==> config.mk <==
export PLATFORM = ihp-sg13g2
export DESIGN_NAME = i2s_slave_rx
export DESIGN_NICKNAME = d
export VERILOG_FILES = /design/src/rtl/i2s_pkg.sv /design/src/rtl/i2s_sync_edge.sv /design/src/rtl/i2s_slave_rx.sv
export SDC_FILE = /design/constraint.sdc
export NUM_CORES = 1
export LEC_CHECK = 0
export BUFFER_PORTS_ARGS = -buffer_cell sg13g2_buf_2
export CAP_MARGIN = 20
export CORE_MARGIN = 20
export CORE_UTILIZATION = 30
export DETAILED_ROUTE_END_ITERATION = 16
export GPL_TIMING_DRIVEN = 0
export SYNTH_ARGS = -nofsm -noshare
export SYNTH_HDL_FRONTEND = slang
export SYNTH_SLANG_ARGS = --single-unit
==> constraint.sdc <==
create_clock -name clk -period 1.4 [get_ports clk]
set_input_delay 0.14 -clock clk [delete_from_list [all_inputs] [get_ports clk]]
set_output_delay 0.14 -clock clk [all_outputs]
set_load 0.03 [all_outputs]
==> src/rtl/i2s_pkg.sv <==
// Shared I2S definitions: channel and receiver-state encodings plus the default sample width.
package i2s_pkg;

  localparam int SAMPLE_BITS_DEF = 16;

  typedef enum logic {
    LEFT  = 1'b0,
    RIGHT = 1'b1
  } i2s_chan_e;

  typedef enum logic [1:0] {
    SEEK  = 2'd0,
    ARM   = 2'd1,
    SHIFT = 2'd2,
    HOLD  = 2'd3
  } i2s_rx_state_e;

endpackage

==> src/rtl/i2s_sync_edge.sv <==
// Multi-flop input synchronizer. EDGE_MODE=1 emits a registered rising-edge strobe;
// EDGE_MODE=0 emits the synced level with identical latency so both outputs stay aligned.
module i2s_sync_edge #(
  parameter int WIDTH       = 1,
  parameter int SYNC_STAGES = 2,
  parameter bit EDGE_MODE   = 1'b0
) (
  input  logic             clk,
  input  logic             rst,
  input  logic [WIDTH-1:0] din,
  output logic [WIDTH-1:0] q
);

  logic [SYNC_STAGES-1:0][WIDTH-1:0] sync_p0;
  logic [WIDTH-1:0]                  lvl_p1;

  always_ff @(posedge clk or negedge rst) begin
    if (!rst) begin
      sync_p0 <= '0;
      lvl_p1  <= '0;
    end else begin
      sync_p0 <= {sync_p0[SYNC_STAGES-2:0], din};
      lvl_p1  <= sync_p0[SYNC_STAGES-1];
    end
  end

  // p1: edge strobe or delayed level, both one flop past the synchronizer
  generate
    if (EDGE_MODE) begin : g_edge
      logic [WIDTH-1:0] rise_p1;
      always_ff @(posedge clk or negedge rst) begin
        if (!rst) rise_p1 <= '0;
        else      rise_p1 <= sync_p0[SYNC_STAGES-1] & ~lvl_p1;
      end
      assign q = rise_p1;
    end else begin : g_bare
      assign q = lvl_p1;
    end
  endgenerate

endmodule

==> src/rtl/i2s_slave_rx.sv <==
// I2S target-mode receiver: oversampled sck/ws/sd, standard I2S framing, L/R pair on valid/ready.
// Defining I2S_RX_FRAME_CHECK_EN adds frame_err and drops frames with short slots.
module i2s_slave_rx
  import i2s_pkg::*;
#(
  parameter int SAMPLE_BITS = SAMPLE_BITS_DEF,
  parameter int SYNC_STAGES = 2
) (
  input  logic                          clk,
  input  logic                          rst,
  input  logic                          i2s_sck,
  input  logic                          i2s_ws,
  input  logic                          i2s_sd,
  output logic signed [SAMPLE_BITS-1:0] rx_sample_l,
  output logic signed [SAMPLE_BITS-1:0] rx_sample_r,
  output logic                          rx_valid,
  input  logic                          rx_ready,
  output logic                          rx_overflow
`ifdef I2S_RX_FRAME_CHECK_EN
  ,
  output logic                          frame_err
`endif
);

  localparam int CNT_W = $clog2(SAMPLE_BITS + 1);

  function automatic logic [SAMPLE_BITS-1:0] place_bit(
    input logic [SAMPLE_BITS-1:0] word,
    input logic [CNT_W-1:0]       pos,
    input logic                   b
  );
    logic [SAMPLE_BITS-1:0] w;
    w = word;
    for (int i = 0; i < SAMPLE_BITS; i++) begin
      if (SAMPLE_BITS - 1 - i == int'(pos)) w[i] = b;
    end
    return w;
  endfunction

  logic       strb_p1;
  logic [1:0] wssd_p1;
  logic       ws_p1;
  logic       sd_p1;

  i2s_sync_edge #(
    .WIDTH      (1),
    .SYNC_STAGES(SYNC_STAGES),
    .EDGE_MODE  (1'b1)
  ) u_sync_sck (
    .clk (clk),
    .rst (rst),
    .din (i2s_sck),
    .q   (strb_p1)
  );

  i2s_sync_edge #(
    .WIDTH      (2),
    .SYNC_STAGES(SYNC_STAGES),
    .EDGE_MODE  (1'b0)
  ) u_sync_wssd (
    .clk (clk),
    .rst (rst),
    .din ({i2s_ws, i2s_sd}),
    .q   (wssd_p1)
  );

  assign ws_p1 = wssd_p1[1];
  assign sd_p1 = wssd_p1[0];

  // p2: framing FSM and per-channel deserializer
  i2s_rx_state_e                  state_p2;
  i2s_chan_e                      chan_p2;
  logic [CNT_W-1:0]               bit_cnt_p2;
  logic                           ws_prev_p2;
  logic                           ws_init_p2;
  logic                           lok_p2;
  logic signed [SAMPLE_BITS-1:0]  sh_p2;
  logic signed [SAMPLE_BITS-1:0]  lhold_p2;

  logic                           ws_chg;
  logic                           arm;
  logic                           take;
  logic                           full;
  logic                           done;
  logic                           commit;
  logic [CNT_W-1:0]               cnt_inc;
  logic signed [SAMPLE_BITS-1:0]  sh_nxt;
`ifdef I2S_RX_FRAME_CHECK_EN
  logic                           short_slot;
`endif

  always_comb begin
    ws_chg  = ws_init_p2 && (ws_p1 != ws_prev_p2);
    arm     = strb_p1 && ws_chg;
    take    = strb_p1 && ((state_p2 == ARM) || (state_p2 == SHIFT));
    cnt_inc = bit_cnt_p2 + CNT_W'(1);
    full    = (cnt_inc == CNT_W'(SAMPLE_BITS));
    // The strobe that shows a ws change still carries the old channel's last bit.
    sh_nxt  = place_bit(sh_p2, bit_cnt_p2, sd_p1);
`ifdef I2S_RX_FRAME_CHECK_EN
    short_slot = take && ws_chg && !full;
    done       = take && full;
`else
    done       = take && (full || ws_chg);
`endif
    commit  = done && (chan_p2 == RIGHT) && lok_p2;
  end

  always_ff @(posedge clk or negedge rst) begin
    if (!rst) begin
      state_p2   <= SEEK;
      chan_p2    <= LEFT;
      bit_cnt_p2 <= '0;
      ws_prev_p2 <= 1'b0;
      ws_init_p2 <= 1'b0;
      lok_p2     <= 1'b0;
    end else if (strb_p1) begin
      ws_prev_p2 <= ws_p1;
      ws_init_p2 <= 1'b1;
      if (ws_chg) begin
        state_p2   <= ARM;
        chan_p2    <= i2s_chan_e'(ws_p1);
        bit_cnt_p2 <= '0;
      end else if (take) begin
        state_p2   <= full ? HOLD : SHIFT;
        bit_cnt_p2 <= cnt_inc;
      end

      if (arm && (ws_p1 == 1'b0)) begin
        lok_p2 <= 1'b0;
      end else if (done) begin
        lok_p2 <= (chan_p2 == LEFT);
`ifdef I2S_RX_FRAME_CHECK_EN
      end else if (short_slot) begin
        lok_p2 <= 1'b0;
`endif
      end
    end
  end

  // Cleared on every slot start, so missing LSBs of a short slot read as zero.
  always_ff @(posedge clk) begin
    if (arm)       sh_p2 <= '0;
    else if (take) sh_p2 <= sh_nxt;
    if (done && (chan_p2 == LEFT)) lhold_p2 <= sh_nxt;
  end

  // p3: output holding register with valid/ready handshake
  logic signed [SAMPLE_BITS-1:0] smp_l_p3;
  logic signed [SAMPLE_BITS-1:0] smp_r_p3;
  logic                          vld_p3;
  logic                          ovf_p3;
`ifdef I2S_RX_FRAME_CHECK_EN
  logic                          ferr_p3;
`endif

  always_ff @(posedge clk or negedge rst) begin
    if (!rst) begin
      smp_l_p3 <= '0;
      smp_r_p3 <= '0;
      vld_p3   <= 1'b0;
      ovf_p3   <= 1'b0;
`ifdef I2S_RX_FRAME_CHECK_EN
      ferr_p3  <= 1'b0;
`endif
    end else begin
      ovf_p3 <= 1'b0;
`ifdef I2S_RX_FRAME_CHECK_EN
      ferr_p3 <= short_slot;
`endif
      if (commit) begin
        if (!vld_p3 || rx_ready) begin
          smp_l_p3 <= lhold_p2;
          smp_r_p3 <= sh_nxt;
          vld_p3   <= 1'b1;
        end else begin
          ovf_p3   <= 1'b1;
        end
      end else if (vld_p3 && rx_ready) begin
        vld_p3 <= 1'b0;
      end
    end
  end

  assign rx_sample_l = smp_l_p3;
  assign rx_sample_r = smp_r_p3;
  assign rx_valid    = vld_p3;
  assign rx_overflow = ovf_p3;
`ifdef I2S_RX_FRAME_CHECK_EN
  assign frame_err   = ferr_p3;
`endif

endmodule

==> metrics.yaml, run 1 <==
timing:
  setup_viol: 0
  drv_fanout: 1
  clock_skew_ns: 0.00720
  slew-limit-headroom_pct: 89.1
  fmax_mhz: 752
  period_minus_slack_ns: 1.33
  post-route-period-util_pct: 95.0
  drv_slew: 0
  fin_ws_ns: 0.0704
  rsz0062_at_grt: "false"
  hold_violations: 0
  worstMarginPinSlew_ns: 0.274
synth:
  syn_avg_cell_area_um2: 23.9
  ys_seq_elements: 87
  synth_area_um2: 6760
  synth.top_cell.area_share_pct: 63.0
  synth_top_cell_by_area: "dfrbpq_1"
  synth_cell_types: 28
  syn_inst: 283
  yosys_warnings: 1
  synth.area.top_cells: "dfrbpq_1 63%, mux2_1 16%, a21o_1 3.2%, and2_1 2.1%, mux2_2 1.8%"
  synth.yosys.seq_area_share_pct: 63.0
power:
  ir_drop_v: 0.00699
  total_leakage_power_nw: 905
  power_density_nw_per_um2: 782
  total_power_mw: 6.73
clocking:
  clockBufferDepth: 2
  cts_made_buffers: 17
  cts-root-buf: "buf_8"
  h-tree-depth: 4
  cts_tree: "done"
  path_clk_slew_ns: 0.03
  clkSinkCount: 87
  clk_latency_ns: 0.29
layout:
  drive_above_1_share_pct: 20.3
  nets: 412
  final_cells: 413
  final_cell_area_um2: 8600
  synthToLayoutAreaGrowth_pct: 27.2
  diodes: 0
die:
  start_util_pct: 30.6
  rows: 39
  design.core.area_um2: 22100
  die_w_um: 190
  dieArea_um2: 36200
  ios: 40
  die_h_um: 190
  nWellTaps: 0
worst_setup_path:
  crit_required_ns: 1.57
  critPathLaunchType: "register"
  critPathKind: "register to register"
  path_max_fanout: 8
  worstPathArrival_ns: 1.50
  worst_setup_path_end_kind: "register"
run:
  maxCapViolCount: 0
grt:
  grt_pass1_vias: 2628
  grt_overflow: 0
  grt_max_degree: 17
  grt_pass1_wl_mm: 17.8
  antenna_found_initial: 0
  grt_use_total_pct: 4.45
route:
  via_per_inst: 5.77
  drt_iter0_markers: 126
  drcViolationCount: 0
  drt-total-wl_mm: 11.5
  drt-wirelength-per-cell_um: 27.8
  detail-route-antenna-nets: 0
  drt_first_pass_iters: 4
  via_count: 2382
place:
  port_buffers: 39
  place_area_um2: 7510
  dp.cells: 376
  hpwl_mm: 8.63
  pre_cts_ws_ns: -0.500
  routabilityCongestion: 0.475
status:
  violations: "fanout limit"
  status: "complete, but fails checks"
hold_path:
  holdCritPathClass: "input port to register"
==> state kept, by name (all words and copies together) (netlist names) <==
name                 cells
sh_p2                   16
ws_init_p2               1
rx_overflow              1
state_p2                 2
u_sync_sck.sync_p0       2
bit_cnt_p2               5
chan_p2                  1
u_sync_wssd.sync_p0      4
lhold_p2                16
u_sync_sck.lvl_p1        1
lok_p2                   1
rx_sample_r             16
u_sync_wssd.q            2
ws_prev_p2               1
rx_sample_l             16
rx_valid                 1
u_sync_sck.q             1
==> Yosys cell counts (all sizes together) <==
library cell  number
a21o              17
a21oi              7
a221oi             1
a22oi              3
and2              16
and4               1
buf               17
dfrbpq            87
inv                8
mux2              65
nand2              9
nand2b             9
nand3              4
nand4              3
nor2               7
nor2b              1
nor3               8
nor4               4
o21ai              8
or2                2
or3                2
tiehi              1
xor2               3
==> final timing paths <==
check | slack (ns) | to | cells past startpoint | startpoint
min reg2reg | 0.19 | u_sync_wssd.sync_p0[2]$_DFF_PN0_ | 0 | u_sync_wssd.sync_p0[0]$_DFF_PN0_
max in group asynchronous | 0.51 | ws_prev_p2$_DFFE_PN0P_ | 5 | rst
min in group asynchronous | 0.42 | rx_sample_r[13]$_DFFE_PN0P_ | 3 | rst
min | 0.07 | rx_overflow$_DFF_PN0_ | 3 | rx_ready
max reg2reg | 0.07 | rx_sample_l[9]$_DFFE_PN0P_ | 9 | bit_cnt_p2[1]$_DFFE_PN0P_
max | 0.07 | rx_sample_l[9]$_DFFE_PN0P_ | 9 | bit_cnt_p2[1]$_DFFE_PN0P_
==> where the power goes <==
part / internal, mW / switching, mW
registers: 3.56 / 0.0633
clock network: 1.73 / 0.775
logic: 0.285 / 0.315
==> layer usage <==
| metal | part of all wire, % | global-route usage (%) | wire length, µm |
|---|---|---|---|
| Metal5 | 0 | 0 | 0 |
| Metal3 | 43 | 7.10 | 4880 |
| Metal4 | 1.4 | 0 | 162 |
| Metal2 | 56 | 11.2 | 6420 |
==> through the flow <==
step	hold slack [ns]	util [%]	setup TNS (ns)
after global placement	0.184	33.3	-0.737
after global routing	0.0671	39.0	0
final	0.0722	39.0	0
after detailed placement	0.184	34.0	-16.84
after floorplan	0.172	-	0
after CTS	0.0558	38.4	0
==> worst max-delay path, stage by stage, from the launching register on <==
cell and delay (ns):
dfrbpq_1 0.18, buf_8 0.08, buf_8 0.07, and4_1 0.16
a22oi_1 0.15, nor3_2 0.14, buf_8 0.11, buf_8 0.08
buf_16 0.08, mux2_1 0.15
==> area by class of cell <==
class,instances,area [µm²]
buffer,17,205
clock buffer,17,749
clock inverter,9,49.0
fill,1334,13500
inverter,8,43.5
multi-input combinational,170,2260
sequential,87,4260
tie,32,232
timing repair buffer,73,798
==> kinds of logic after synthesis <==
| family | Yosys count | share of synthesized area, % |
|---|---|---|
| AOI/OAI and AO/OA | 36 | 5.90 |
| xor gates and xnor gates | 3 | 0.644 |
| buffers and inverters | 25 | 3.67 |
| DFF | 87 | 63.0 |
| muxes | 65 | 17.6 |
| other | 1 | 0.107 |
| and+or+nand+nor | 66 | 9.07 |
==> placed cells by master, fill, tap and decap left out, types with 2 or more instances in the layout <==
master,count
and2_1,16
nor4_1,3
o21ai_1,8
buf_16,19
a22oi_1,3
a21o_1,17
tiehi,32
buf_1,33
a21oi_1,7
mux2_1,59
dlygate4sd3_1,3
mux2_2,6
nand2b_1,9
nor3_2,2
nor2_1,6
nor3_1,6
nand4_1,3
nand3_1,4
inv_1,17
xor2_1,3
buf_8,9
dfrbpq_1,87
nand2_1,8
buf_2,43
==> what timing repair did <==
| item | in CTS | in global routing |
|---|---|---|
| setup buffers | 7 | 1 |
| resized for setup | 14 | 11 |
| hold endpoints to repair | 3 | 0 |
| hold buffers | 3 | 0 |
| pin swaps | 4 | 3 |
| endpoints found under the setup margin | 48 | 46 |
(Power assumes the default switching activity.)
==> inputs of run 2 (changes only) <==
--- a/config.mk
+++ b/config.mk
@@ -5,6 +5,7 @@
 export SDC_FILE = /design/constraint.sdc
 export NUM_CORES = 1
 export LEC_CHECK = 0
+export ABC_AREA = 1
 export BUFFER_PORTS_ARGS = -buffer_cell sg13g2_buf_2
 export CAP_MARGIN = 20
 export CORE_MARGIN = 20
==> run 2 against run 1 <==
Net effect: the run still ends with fanout limit unresolved; first-iteration DRC count increased by 9.5%; critical path depth up 2; wire length increased by 8.0%; sequential share of layout area is 0.052 points lower; register-to-register slack improved by 0.04 ns; area after synthesis rose by 2.5%; clock-buffer cell count is the same; clock power is essentially flat; setup slack better by 0.039 ns; hold slack improved by 0.015 ns; cell count rose by 31%; final area is 0.15% higher; critical path type unchanged; highest routed layer unchanged.
==> metrics.yaml, run 2 <==
grt:
  grt_pass1_vias: 3046
  grt_max_degree: 17
  grt_use_total_pct: 4.68
  antenna_found_initial: 0
  grt_overflow: 0
  grt_pass1_wl_mm: 19.5
route:
  detail-route-antenna-nets: 0
  drt-wirelength-per-cell_um: 22.9
  via_count: 2913
  drt_iter0_markers: 138
  drcViolationCount: 0
  via_per_inst: 5.39
  drt-total-wl_mm: 12.4
  drt_first_pass_iters: 4
synth:
  synth_top_cell_by_area: "dfrbpq_1"
  synth_area_um2: 6940
  syn_avg_cell_area_um2: 16.8
  yosysMostFrequentCell: "nand2_1"
  synth.area.top_cells: "dfrbpq_1 61%, nand2_1 14%, o21ai_1 6.7%, nand2_2 6.4%, inv_1 3.5%"
  synth_comb_area_leader: "simple AND/OR/NAND/NOR gates"
  ys.flop_type: "dfrbpq_1"
  synth_xor_area_share_pct: 0.209
  muxShareOfSynthArea_pct: 0.262
  synth.yosys.seq_area_share_pct: 61.4
  synth_compound_area_share_pct: 7.22
  syn_inst: 414
  synth_common_cells: "135 x nand2_1, 87 x dfrbpq_1, 51 x o21ai_1, 45 x inv_1, 41 x nand2_2"
  synth_cell_types: 23
  yosys_warnings: 1
  ys_seq_elements: 87
  synth.top_cell.area_share_pct: 61.4
  synthSimpleGateAreaFrac_pct: 24.7
power:
  swShare_pct: 18.8
  combPwrFrac_pct: 8.9
  total_leakage_power_nw: 910
  power_density_nw_per_um2: 794
  p_sw_mw: 1.29
  ir_drop_v: 0.0128
  power_frac_seq_pct: 54.2
  total_power_mw: 6.84
  p_int_mw: 5.55
  clkPwrFrac_pct: 36.9
die:
  start_util_pct: 31.0
  dieArea_um2: 36900
  ios: 40
  nWellTaps: 0
  die_w_um: 192
  design.core.area_um2: 22400
  die_h_um: 192
  rows: 39
timing:
  drv_fanout: 1
  fmax_mhz: 775
  fin_ws_ns: 0.110
  clock_skew_ns: 0.00464
  period_minus_slack_ns: 1.29
  drv_slew: 0
  hold_slack_ns: 0.0875
  hold_violations: 0
  post-route-period-util_pct: 92.2
  setup_viol: 0
  slew-limit-headroom_pct: 87.0
  worstMarginPinSlew_ns: 0.326
layout:
  regArea_um2: 4260
  mostFrequentLayoutCells: "134 x nand2_1, 86 x dfrbpq_1, 54 x buf_2, 53 x inv_1, 51 x o21ai_1"
  multi_input_area_um2: 2250
  final_common_cell: "nand2_1"
  final.fill_count: 1397
  nets: 539
  drive_above_1_share_pct: 23.5
  diodes: 0
  final_cells: 540
  synthToLayoutAreaGrowth_pct: 24.2
place:
  routabilityCongestion: 0.472
  hpwl_mm: 9.43
  port_buffers: 39
  pre_cts_ws_ns: -0.228
  dp.cells: 506
worst_setup_path:
  path_max_fanout: 8
  crit_required_ns: 1.58
  worstPathArrival_ns: 1.47
  critPathKind: "register to register"
  critPathLaunchType: "register"
  worst_setup_path_end_kind: "register"
clocking:
  path_clk_slew_ns: 0.03
  cts_tree: "done"
  clkSinkCount: 87
  clk_latency_ns: 0.29
  cts_made_buffers: 17
  clockBufferDepth: 2
  h-tree-depth: 4
  cts-root-buf: "buf_8"
status:
  status: "complete, but fails checks"
  violations: "fanout limit"
hold_path:
  holdCritPathClass: "input port to register"
run:
  maxCapViolCount: 0
run 2: what timing repair did:
action                                  in CTS  in global routing
setup buffers                                4                  1
endpoints found under the setup margin      33                 55
hold buffers                                 3                  0
resized for setup                            6                 11
gates cloned                                 0                  0
hold endpoints to repair                     3                  0
pin swaps                                    1                  1
run 2: power by group through the flow:
stage | logic (mW) | registers (mW) | clock network, mW
3_5_place_dp | 0.582 | 3.74 | 0
6_report | 0.606 | 3.71 | 2.53
4_1_cts | 0.600 | 3.70 | 2.58
3_3_place_gp | 0.543 | 3.73 | 0
2_1_floorplan | 0.331 | 3.77 | 0
5_1_grt | 0.673 | 3.72 | 2.67
run 2: final cells by class:
class	instances	area share, %
flip-flops and latches	87	49.5
clock buffers	17	8.70
inverters	46	2.95
tie cells	32	2.70
multi-input cells	265	26.2
repair buffers	69	7.41
plain buffers	15	2.04
clock inverters	9	0.569
run 2: cells by family after synthesis:
group	Yosys count
flip-flops	87
XOR/XNOR	1
other	1
multiplexers	1
AO/OA/AOI/OAI	55
buffers and inverters	61
AND/OR/NAND/NOR	208
run 2: stage by stage:
step	TNS, ns	cell area [µm²]	utilization (%)
2_1_floorplan	0	7160	-
3_3_place_gp	0	7520	33.6
3_5_place_dp	-5.21	7670	34.3
4_1_cts	0	8580	38.4
5_1_grt	-0.00438	8620	38.5
6_report	0	8620	38.5
run 2: worst max-delay path, stage by stage, from the launching register on:
cell	delay, ns
dfrbpq_1	0.22
nand2_2	0.10
nor2b_2	0.08
nand2_2	0.08
nand2_2	0.07
nand3_1	0.11
nor2b_2	0.09
buf_8	0.10
buf_8	0.07
buf_2	0.14
nand2_2	0.07
nand2_2	0.04
run 2: worst paths after layout:
| kind | cells past startpoint | to | slack [ns] | startpoint |
|---|---|---|---|---|
| max in group asynchronous | 4 | u_sync_sck.sync_p0[1]$_DFF_PN0_ | 0.54 | rst |
| worst max-delay path | 11 | rx_sample_r[12]$_DFFE_PN0P_ | 0.11 | bit_cnt_p2[1]$_DFFE_PN0P_ |
| worst min register to register | 0 | u_sync_wssd.q[0]$_DFF_PN0_ | 0.19 | u_sync_wssd.sync_p0[2]$_DFF_PN0_ |
| min in group asynchronous | 2 | rx_sample_r[7]$_DFFE_PN0P_ | 0.28 | rst |
| worst max register to register | 11 | rx_sample_r[12]$_DFFE_PN0P_ | 0.11 | bit_cnt_p2[1]$_DFFE_PN0P_ |
| worst min-delay path | 3 | rx_overflow$_DFF_PN0_ | 0.09 | rx_ready |
run 2: per-layer routing:
metal	routed length, µm	share of wire (%)	vias to the layer above	global-route usage (%)
Metal1	-	-	1565	-
Metal3	5170	42	48	7.18
Metal5	0	0	-	0
Metal4	208	1.7	0	0.122
Metal2	7000	57	1300	12.0
==> inputs of run 3 (changes only) <==
--- a/config.mk
+++ b/config.mk
@@ -8,10 +8,12 @@
 export ABC_AREA = 1
 export BUFFER_PORTS_ARGS = -buffer_cell sg13g2_buf_2
 export CAP_MARGIN = 20
+export CORE_ASPECT_RATIO = 0.7
 export CORE_MARGIN = 20
-export CORE_UTILIZATION = 30
+export CORE_UTILIZATION = 58
 export DETAILED_ROUTE_END_ITERATION = 16
 export GPL_TIMING_DRIVEN = 0
+export PLACE_DENSITY = 0.82
 export SYNTH_ARGS = -nofsm -noshare
 export SYNTH_HDL_FRONTEND = slang
 export SYNTH_SLANG_ARGS = --single-unit
==> run 3 against run 2 <==
Net effect: the run still ends with fanout limit unresolved; sequential power about the same; non-clock buffer count grew 5; critical path depth did not move; setup slack lost 0.052 ns; global-route usage increased by 2.7 points; cell count up 0.93%; combinational power rose by 2%; sequential share of layout area grew 1.9 points; wire length down 3.4%; core utilization up 35 points; clock-buffer cell count unchanged; largest cell class unchanged.
==> metrics.yaml, run 3 (synthesis gave the netlist of run 2 again) <==
route:
  detail-route-antenna-nets: 0
  drt_iter0_markers: 113
  drt_first_pass_iters: 4
  via_count: 2928
  drt-total-wl_mm: 12.0
  metal4WireLength_um: 247
  dr_wl_metal3_mm: 5.47
  via_per_inst: 5.37
  metal2_length_mm: 6.24
  drt-wirelength-per-cell_um: 21.9
  drcViolationCount: 0
die:
  die_w_um: 171
  rows: 23
  start_util_pct: 61.3
  design.core.area_um2: 11300
  nWellTaps: 0
  dieArea_um2: 22400
  die_h_um: 131
  ios: 40
layout:
  multi_input_area_um2: 2250
  mostFrequentLayoutCells: "134 x nand2_1, 85 x dfrbpq_1, 53 x inv_1, 51 x o21ai_1, 51 x buf_2"
  synthToLayoutAreaGrowth_pct: 19.7
  diodes: 0
  final_cell_area_um2: 8310
  regArea_um2: 4270
  final_common_cell: "nand2_1"
  drive_above_1_share_pct: 23.3
  nets: 544
  final.fill_count: 496
  final_cells: 545
timing:
  drv_fanout: 1
  period_minus_slack_ns: 1.34
  hold_violations: 0
  post-route-period-util_pct: 95.9
  hold_slack_ns: 0.0232
  worstMarginPinSlew_ns: 0.326
  setup_viol: 0
  fin_ws_ns: 0.0580
  slew-limit-headroom_pct: 87.0
  clock_skew_ns: 0.00855
  fmax_mhz: 745
  drv_slew: 0
worst_setup_path:
  worstPathArrival_ns: 1.56
  path_cells: "inv_2, nor2b_2, nand2_2, nand2_2, nand3_1, nor2b_2, buf_8, buf_8, buf_2, nand2_1, nand2_1"
  slowest_stage: "dfrbpq_1"
  critPathKind: "register to register"
  critPathLaunchType: "register"
  crit_required_ns: 1.62
  critPathMaxStageDelay_ns: 0.21
  worst_setup_path_end_kind: "register"
  path_max_fanout: 8
place:
  routabilityCongestion: 0.470
  hpwl_mm: 8.89
  place_area_um2: 7680
  dp.cells: 507
  port_buffers: 39
  pre_cts_ws_ns: -0.209
clocking:
  path_clk_slew_ns: 0.03
  clk_latency_ns: 0.34
  cts-root-buf: "buf_4"
  clockBufferDepth: 2
  clkSinkCount: 87
  h-tree-depth: 4
  cts_made_buffers: 17
  cts_tree: "done"
grt:
  grt_pass1_wl_mm: 18.7
  grt_pass1_vias: 3024
  grt_overflow: 0
  grt_use_total_pct: 7.41
  antenna_found_initial: 0
  grt_max_degree: 17
power:
  total_leakage_power_nw: 242
  p_int_mw: 4.71
  swShare_pct: 19.3
  combPwrFrac_pct: 10.6
  power_frac_seq_pct: 63.5
  p_sw_mw: 1.13
  total_power_mw: 5.84
  ir_drop_v: 0.00685
  clkPwrFrac_pct: 25.9
  power_density_nw_per_um2: 703
run:
  maxCapViolCount: 0
status:
  violations: "fanout limit"
  status: "complete, but fails checks"
hold_path:
  holdCritPathClass: "input port to register"
==> run 3: what timing repair did <==
item | in CTS | in global routing
hold buffers | 3 | 0
setup buffers | 3 | 6
gates resized for setup | 10 | 9
pin swaps | 1 | 1
endpoints found under the hold margin | 3 | 0
endpoints found under the setup margin | 39 | 52
==> run 3: power groups by stage <==
stage | Combinational, mW | Clock (mW) | Sequential (mW)
floorplan | 0.331 | 0 | 3.77
global placement | 0.535 | 0 | 3.73
detailed placement | 0.571 | 0 | 3.74
CTS | 0.594 | 1.53 | 3.71
global route | 0.679 | 1.62 | 3.72
finish | 0.616 | 1.51 | 3.71
==> run 3: path summary, 6_finish.rpt <==
path	start	to	slack (ns)	cells after the start
min in group asynchronous	rst	rx_sample_r[9]$_DFFE_PN0P_	0.11	2
worst min-delay path	rx_ready	rx_overflow$_DFF_PN0_	0.02	3
worst max register to register	bit_cnt_p2[4]$_DFFE_PN0P_	rx_sample_r[5]$_DFFE_PN0P_	0.06	11
max in group asynchronous	rst	u_sync_wssd.q[0]$_DFF_PN0_	0.43	5
worst max-delay path	bit_cnt_p2[4]$_DFFE_PN0P_	rx_sample_r[5]$_DFFE_PN0P_	0.06	11
worst min register to register	u_sync_wssd.sync_p0[0]$_DFF_PN0_	u_sync_wssd.sync_p0[2]$_DFF_PN0_	0.19	0
==> run 3: cell type report <==
cell class | count | share of cell area, %
Clock inverter | 9 | 0.590
Buffer | 15 | 2.05
Inverter | 46 | 3.06
Clock buffer | 17 | 4.72
Sequential cell | 87 | 51.4
Tie cell | 32 | 2.80
Timing Repair Buffer | 74 | 8.30
Multi-Input combinational cell | 265 | 27.1
==> run 3: metrics by stage <==
step	util, %	setup TNS [ns]
after floorplan	-	0
after global placement	66.5	0
after detailed placement	67.9	-5.05
after CTS	72.8	0
after global routing	73.4	-0.00513
final	73.4	0
==> run 3: critical path, delay by kind of cell, from the launching register on <==
kind          cells  cell delay [ns]
simple gates      7             0.64
buf+inv           4             0.36
flops             1             0.21
==> run 3: layer usage <==
layer | up-vias | track usage, % | share of wire [%]
Metal1 | 1580 | - | -
Metal5 | - | 0 | 0
Metal2 | 1301 | 17.7 | 52
Metal3 | 47 | 12.5 | 46
Metal4 | 0 | 0 | 2.1
